File: config.mk
export PLATFORM = asap7
export DESIGN_NAME = uart_tx_frame
export DESIGN_NICKNAME = d
export VERILOG_FILES = /design/src/rtl/uart_tx_pkg.sv /design/src/rtl/uart_tx_line_mux.sv /design/src/rtl/uart_tx_frame.sv
export SDC_FILE = /design/constraint.sdc
export NUM_CORES = 1
export LEC_CHECK = 0
export ABC_AREA = 1
export BUFFER_PORTS_ARGS = -buffer_cell BUFx2_ASAP7_75t_R
export CAP_MARGIN = 20
export CORE_ASPECT_RATIO = 1.5
export CORE_MARGIN = 1
export CORE_UTILIZATION = 30
export CORNER = TC
export CTS_BUF_LIST = BUFx4_ASAP7_75t_R
export DETAILED_ROUTE_END_ITERATION = 10
export PLACE_DENSITY_LB_ADDON = 0.08
export SYNTH_ARGS = -nofsm -noshare
export SYNTH_HDL_FRONTEND = slang
export SYNTH_SLANG_ARGS = --single-unit
File: constraint.sdc
# times in ps, capacitances in fF
create_clock -name CLK -period 410 [get_ports CLK]
set_input_delay 0 -clock CLK [delete_from_list [all_inputs] [get_ports CLK]]
set_output_delay 0 -clock CLK [all_outputs]
set_load 2 [all_outputs]
File: src/rtl/uart_tx_pkg.sv
// Shared types for the UART transmit framer: FSM states and the line-mux select codes.
package uart_tx_pkg;

    typedef enum logic [2:0] {
        IDLE   = 3'd0,
        START  = 3'd1,
        DATA   = 3'd2,
        PARITY = 3'd3,
        STOP   = 3'd4
    } state_t;

    localparam logic [1:0] SEL_START = 2'b00;
    localparam logic [1:0] SEL_STOP  = 2'b01;
    localparam logic [1:0] SEL_DATA  = 2'b10;
    localparam logic [1:0] SEL_PAR   = 2'b11;

endpackage

File: src/rtl/uart_tx_line_mux.sv
// Registered 4:1 serial line driver; one cycle behind its select, resets to the idle-high level.
module uart_tx_line_mux
    import uart_tx_pkg::*;
(
    input  logic       CLK,
    input  logic       RST,
    input  logic [1:0] sel,
    input  logic       data_bit,
    input  logic       par_bit,
    output logic       line
);

    always_ff @(posedge CLK or negedge RST) begin
        if (!RST) begin
            line <= 1'b1;
        end else begin
            case (sel)
                SEL_START: line <= 1'b0;
                SEL_DATA:  line <= data_bit;
                SEL_PAR:   line <= par_bit;
                default:   line <= 1'b1;
            endcase
        end
    end

endmodule

File: src/rtl/uart_tx_frame.sv
// UART transmit framer: start, DATA_W bits LSB first, optional parity, 1 or 2 stops, one bit per CLK.
// TX_OUT lags the FSM by one cycle; a new word is accepted only in IDLE or on the last stop cycle.
module uart_tx_frame
    import uart_tx_pkg::*;
#(
    parameter int DATA_W = 8
) (
    input  logic              CLK,
    input  logic              RST,
    input  logic [DATA_W-1:0] P_DATA,
    input  logic              DATA_VALID,
    input  logic              PAR_EN,
    input  logic              PAR_TYP,
    input  logic              STOP2,
    output logic              TX_OUT,
    output logic              BUSY
);

    localparam int CNT_W = $clog2(DATA_W);

    generate
        if (DATA_W < 5 || DATA_W > 9) begin : g_bad_width
            $error("uart_tx_frame: DATA_W must be in 5..9");
        end
    endgenerate

    state_t            state;
    state_t            state_nxt;
    logic [CNT_W-1:0]  bit_cnt;
    logic              stop_cnt;
    logic [DATA_W-1:0] shd_data;
    logic              shd_par_en;
    logic              shd_par_typ;
    logic              shd_stop2;
    logic              load;
    logic              last_bit;
    logic              last_stop;
    logic              par_bit;
    logic [1:0]        sel;

    assign last_bit  = (bit_cnt == CNT_W'(DATA_W - 1));
    assign last_stop = (stop_cnt == shd_stop2);
    assign par_bit   = (^shd_data) ^ shd_par_typ;

    always_comb begin
        state_nxt = state;
        load      = 1'b0;
        sel       = SEL_STOP;
        case (state)
            IDLE: begin
                if (DATA_VALID) begin
                    load      = 1'b1;
                    state_nxt = START;
                end
            end
            START: begin
                sel       = SEL_START;
                state_nxt = DATA;
            end
            DATA: begin
                sel = SEL_DATA;
                if (last_bit) begin
                    state_nxt = shd_par_en ? PARITY : STOP;
                end
            end
            PARITY: begin
                sel       = SEL_PAR;
                state_nxt = STOP;
            end
            STOP: begin
                // Accepting on the final stop edge gives gap-free back-to-back frames.
                if (last_stop) begin
                    if (DATA_VALID) begin
                        load      = 1'b1;
                        state_nxt = START;
                    end else begin
                        state_nxt = IDLE;
                    end
                end
            end
            default: state_nxt = IDLE;
        endcase
    end

    always_ff @(posedge CLK or negedge RST) begin
        if (!RST) begin
            state <= IDLE;
            BUSY  <= 1'b0;
        end else begin
            state <= state_nxt;
            BUSY  <= (state_nxt != IDLE);
        end
    end

    always_ff @(posedge CLK or negedge RST) begin
        if (!RST) begin
            bit_cnt  <= '0;
            stop_cnt <= 1'b0;
        end else begin
            bit_cnt  <= (state == DATA && !last_bit) ? bit_cnt + CNT_W'(1) : '0;
            stop_cnt <= (state == STOP && !last_stop) ? 1'b1 : 1'b0;
        end
    end

    always_ff @(posedge CLK or negedge RST) begin
        if (!RST) begin
            shd_data    <= '0;
            shd_par_en  <= 1'b0;
            shd_par_typ <= 1'b0;
            shd_stop2   <= 1'b0;
        end else if (load) begin
            shd_data    <= P_DATA;
            shd_par_en  <= PAR_EN;
            shd_par_typ <= PAR_TYP;
            shd_stop2   <= STOP2;
        end
    end

    uart_tx_line_mux u_line_mux (
        .CLK      (CLK),
        .RST      (RST),
        .sel      (sel),
        .data_bit (shd_data[bit_cnt]),
        .par_bit  (par_bit),
        .line     (TX_OUT)
    );

endmodule
==> impl_metrics.toml, run 1 <==
[run_status]
status = "finished clean"

[grt]
grt_overflow = 0
grt_pass1_vias = 1117
grt_use_m4_pct = 1.502
grt.busiest_layer = "M3"
grt_use_m3_pct = 9.542
track_usage_pct = 4.069
grt_max_degree = 24
use_m2_pct = 6.991
grt_pass1_wl_um = 457

[logic_synthesis]
synth_area_sq_um = 16.64
syn_inst = 108
synth-seq-cells = 20
ys_types = 28
ys_seq_area_share_pct = 45.57
yosys_warnings = 1
avgSynthCellArea_sq_um = 0.1540

[sta]
setup_tns_ps = 0
timing.final.ws_setup_ps = 163.9
slew_headroom_pct = 69.79
slew_violations = 0
hold_viol_final = 0
min_period_ps = 246.1
setup_violations = 0
clock_skew_ps = 2.233
worstMarginPinSlew_ps = 96.68
fin_crit_sh_pct = 60.02
rsz0062_at_grt = "false"
fmax_ghz = 4.064

[setup_path]
critPathRequiredTime_ps = 446
rr_startpoint = "bit_cnt[0]"
cp_data_arrival_time_ps = 282
path_max_fanout = 9
ff2ff_path_depth = 6
regToRegSetupSlack_ps = 164
criticalPathCategory = "register to register"
crit_path_end_kind = "register"
r2r_end = "BUSY"
critPathLaunchType = "register"

[detailed_routing]
drc = 0
wire_per_inst_um = 1.131
totalWireLength_um = 268
final_antenna_net_count = 0
drt_iter0_drc = 25
first_pass_iters = 3
vias = 1065
viasPerCell = 4.494

[layout]
antenna_cells = 0
final-seq-area_sq_um = 7.582
final_nets = 186
fillCellCount = 297
multi_input_area_sq_um = 7.757
instances_no_fill = 237
syn_to_final_growth_pct = 34.18
drive_gt1_share_pct = 44.44

[placed_design]
gp_congestion = 0.4963
dp_hpwl_um = 202.2
dp_cells = 204
io_buffers = 15
place_ws_ps = 163.1

[clocking]
htreeDepth = 1
cts_tree = "built"
cts.reportedPaths.clkPinSlew_ps = 24
numCtsBuffers = 3
insertion_delay_ps = 52
cts-root-buf = "BUFx4"
clockBufferDepth = 2
cts.sinks = 20

[power]
ir_drop_mv = 2.139
leakage_nw = 13.59
power_w = 0.0003373
power-per-cell-area_mw_per_mm2 = 15110

[floorplan]
start_util_pct = 30.87
core-area_sq_um = 53.89
ioPinCount = 16
die_x_um = 8.080
die_y_um = 11.12
rows = 33
dieArea_sq_um = 89.85

[run]
cap_violations = 0

[hold_path]
whs_path_depth = 4
hold_start = "P_DATA[2]"
holdPathEnd = "shd_data[2]"
hold_class = "input port to register"
## layout make-up
class                   instances  share of cell area (%)
clock buffers                   3                   1.372
flip-flops and latches         20                   33.96
repair buffers                 44                   14.37
tie cells                      20                   3.919
multi-input cells              70                   34.75
clock inverters                 1                  0.2613
well taps                      66                   8.622
inverters                      13                   2.743
## where the power goes
part	leakage [nW]	total (W)	internal [W]	switching [W]
Clock	0.409	0.0000328	0.0000139	0.0000189
Combinational	9.87	0.000183	0.000100	0.0000833
Sequential	3.31	0.000121	0.0000886	0.0000326
## sequential cells by signal (all words and copies together), names as in the netlist
name / flops
shd_data: 8
BUSY: 1
shd_par_en: 1
shd_stop2: 1
state: 3
stop_cnt: 1
bit_cnt: 3
shd_par_typ: 1
u_line_mux.line: 1
## metal layers
metal,wire [um],vias up,share of wire [%]
M2,96,585,36
M7,0,-,0
M5,7,0,2.6
M6,0,0,0
M1,-,444,-
M4,15,10,5.6
M3,149,26,56
## through the flow
step,hold WS [ps],util [%],instance area (sq um)
after CTS,0.4726,41.42,22.32
final,1.249,41.42,22.32
after global placement,17.76,36.82,19.84
after floorplan,-26.67,-,17.47
after global routing,0.7659,41.42,22.32
after detailed placement,18.24,36.82,19.84
## worst max-delay path: stages (launching register included)
cell,delay (ps)
DFFASRHQNx1,100
NOR2x2,28
AND2x2,29
NOR2x1,17
OR2x2,24
NOR3x1,15
NAND2x2,17
## kinds of logic after synthesis
group                     count (synthesis)  synth area share, %
and+or+nand+nor                          37                22.87
AOI/OAI and AO/OA                        26                16.83
DFF                                      20                45.57
xor gates and xnor gates                  7                6.924
other                                     1               0.2629
buffers and inverters                    17                7.537
## layout by cell type (no fill, tap or decap), drive strengths merged, types with 2 or more instances in the layout
master	synthesis	final
AND2	5	5
OAI21	4	4
NAND2	6	6
NOR3	2	2
BUF	4	47
AOI21	7	7
INV	13	14
AO21	12	12
NOR2	14	14
OA21	2	2
XOR2	6	6
TIEHI	1	20
DFFASRHQN	20	20
AND3	8	8
## how the worst max path moves through the flow
| stage | end | slack (ps) | from |
|---|---|---|---|
| CTS | BUSY | 164 | bit_cnt[0] |
| global placement | BUSY | 168 | bit_cnt[0] |
| finish | BUSY | 164 | bit_cnt[0] |
| global route | shd_par_typ | 156 | state[2] |
| floorplan | BUSY | 191 | state[2] |
| detailed placement | BUSY | 163 | bit_cnt[0] |
## cell usage after synthesis, drive strengths merged
cell / count / area [sq um]
AND2: 5 / 0.4957
AND3: 8 / 0.8165
AO21: 12 / 1.166
AOI21: 7 / 0.8165
AOI22: 1 / 0.1458
BUF: 4 / 0.6415
DFFASRHQN: 20 / 7.582
INV: 13 / 0.6124
NAND2: 6 / 0.5832
NOR2: 14 / 1.283
NOR3: 2 / 0.4520
OA21: 2 / 0.2041
OAI21: 4 / 0.4666
OR2: 1 / 0.08748
OR3: 1 / 0.08748
TIEHI: 1 / 0.04374
XNOR2: 1 / 0.1604
XOR2: 6 / 0.9914
## repair_timing
| action | in CTS | in global routing |
|---|---|---|
| hold endpoints to repair | 32 | 0 |
| gates resized for setup | 0 | 0 |
| setup buffers | 0 | 0 |
| hold buffers | 29 | 0 |
Note: power is estimated with default switching activity, not from simulation.
==> run 2, diff against run 1 <==
--- a/config.mk
+++ b/config.mk
@@ -5,7 +5,7 @@
 export SDC_FILE = /design/constraint.sdc
 export NUM_CORES = 1
 export LEC_CHECK = 0
-export ABC_AREA = 1
+export ABC_AREA = 0
 export BUFFER_PORTS_ARGS = -buffer_cell BUFx2_ASAP7_75t_R
 export CAP_MARGIN = 20
 export CORE_ASPECT_RATIO = 1.5
==> constraint.sdc (replaced) <==
# times in ps, capacitances in fF
create_clock -name CLK -period 220 [get_ports CLK]
set_input_delay 0 -clock CLK [delete_from_list [all_inputs] [get_ports CLK]]
set_output_delay 0 -clock CLK [all_outputs]
set_load 2 [all_outputs]
==> impl_metrics.toml, run 2 <==
[run_status]
status = "complete, but fails checks"
violations = "negative setup slack"

[grt]
grt_pass1_wl_um = 480
grt.busiest_layer = "M3"
grt_pass1_vias = 1185
grt_use_m4_pct = 1.807
track_usage_pct = 4.452
grt_max_degree = 21
use_m2_pct = 8.314
grt_overflow = 0
grt_use_m3_pct = 9.559

[run]
cap_violations = 0

[floorplan]
start_util_pct = 31.11
rows = 32
dieArea_sq_um = 86.38
die_y_um = 10.89
ioPinCount = 16
die_x_um = 7.929
core-area_sq_um = 50.86

[sta]
min_period_ps = 237.3
hold_viol_final = 0
fmax_ghz = 4.213
setup_violations = 13
slew_violations = 0
rsz0062_at_grt = "true"
clock_skew_ps = 2.344
worstMarginPinSlew_ps = 87.50
slew_headroom_pct = 72.66
timing.final.ws_setup_ps = -17.35
fin_crit_sh_pct = 107.9

[layout]
final_common_cell = "BUFx2"
drive_gt1_share_pct = 53.55
fillCellCount = 270
antenna_cells = 0
finalInstanceArea_sq_um = 23.53
syn_to_final_growth_pct = 48.76
final-seq-area_sq_um = 7.582
regMostFlops = "shd_data"
fin_util_pct = 46.27
layout_common_cells = "41 x BUFx2, 20 x DFFASRHQNx1, 20 x TIEHIx1"
largest_reg_flops = 8
multi_input_area_sq_um = 7.377
instances_no_fill = 247
reg.largest.list = "shd_data: 8 flops, bit_cnt: 3 flops, state: 3 flops"
final_nets = 198

[setup_path]
criticalPathCategory = "register to register"
path_max_fanout = 2
crit_path_end_kind = "register"
critPathLaunchType = "register"
cp_data_arrival_time_ps = 274
critPathRequiredTime_ps = 256

[placed_design]
io_buffers = 15
gp_congestion = 0.4764
place_ws_ps = -14.24
dp_hpwl_um = 209.1
dp_cells = 215
place_area_sq_um = 21.10

[logic_synthesis]
avgSynthCellArea_sq_um = 0.1551
yosys_warnings = 1
synth_top_area_cell = "DFFASRHQNx1"
synthArstFlopShare_pct = 100.0
syn_inst = 102
synth_flop_cell = "DFFASRHQNx1"
synth_top_area_share_pct = 47.93
ys_seq_area_share_pct = 47.93
post-synth-top-count-cell = "DFFASRHQNx1"
synth-seq-cells = 20
synth_common_cells = "20 x DFFASRHQNx1, 12 x NAND2x1, 11 x OA21x2"
yosys-top-cells-area = "DFFASRHQNx1 48%, OA21x2 7.1%, NAND2x1 6.6%"
ys_types = 26
synth_area_sq_um = 15.82

[hold_path]
hold_class = "input port to register"

[clocking]
numCtsBuffers = 3
insertion_delay_ps = 52
cts.reportedPaths.clkPinSlew_ps = 23
cts_tree = "built"
cts-root-buf = "BUFx4"
htreeDepth = 1
cts.sinks = 20
clockBufferDepth = 2

[detailed_routing]
drc = 0
totalWireLength_um = 286
final_antenna_net_count = 0
viasPerCell = 4.595
vias = 1135
first_pass_iters = 3
drt_iter0_drc = 36
wire_per_inst_um = 1.158

[power]
power_w = 0.0006860
leakage_nw = 16.38
power-per-cell-area_mw_per_mm2 = 29150
ir_drop_mv = 9.576
-- run 2: worst max-delay path, stage by stage, from the launching register on --
cell	delay, ps
DFFASRHQNx1	67
XNOR2x2	35
XNOR2x2	35
XNOR2x2	31
AND4x1	30
AO211x2	23
-- run 2: repair_timing --
item	4_1_cts	5_1_grt
hold endpoints to repair	31	0
gates resized for setup	0	1
endpoints found under the setup margin	13	14
pin swaps	3	0
hold buffers	26	0
setup buffers	1	0
gates cloned	0	1
-- run 2: logic make-up after synthesis --
logic type / Yosys count / share of synthesized area (%)
buf+inv: 15 / 5.899
other cells: 1 / 0.2765
flops: 20 / 47.93
simple gates: 35 / 19.63
xor+xnor: 8 / 8.203
compound gates: 23 / 18.06
-- run 2: path summary, 6_finish.rpt --
check | endpoint | startpoint | slack (ps) | cells past startpoint
min in group asynchronous | shd_stop2 | RST | 2 | 4
min reg2reg | state[0] | shd_par_en | 69 | 2
max in group asynchronous | u_line_mux.line | RST | 170 | 4
min | shd_par_typ | PAR_TYP | 2 | 4
max | u_line_mux.line | shd_data[2] | -17 | 5
max reg2reg | u_line_mux.line | shd_data[2] | -17 | 5
-- run 2: where the power goes --
part           internal [W]  switching, W
sequential         0.000171     0.0000310
combinational      0.000251      0.000172
clock             0.0000260     0.0000349
-- run 2: per-stage QoR --
step | setup TNS [ps] | hold WS, ps
finish | -190.0 | 1.518
global route | -277.3 | 0.6876
CTS | -185.8 | 0.6140
detailed placement | -145.1 | 16.61
global placement | -130.6 | 16.62
floorplan | -117.5 | -26.67
-- run 2: layer usage --
layer	routed length [um]	part of all wire, %
M7	0	0
M6	0	0
M5	10	3.5
M4	17	5.9
M3	155	54
M2	102	36
-- run 2: area by class of cell --
class,count,area share (%)
multi-input combinational,66,31.35
sequential,20,32.22
timing repair buffer,62,21.00
tie,20,3.717
clock buffer,3,1.301
inverter,11,2.230
clock inverter,1,0.2478
tap,64,7.931
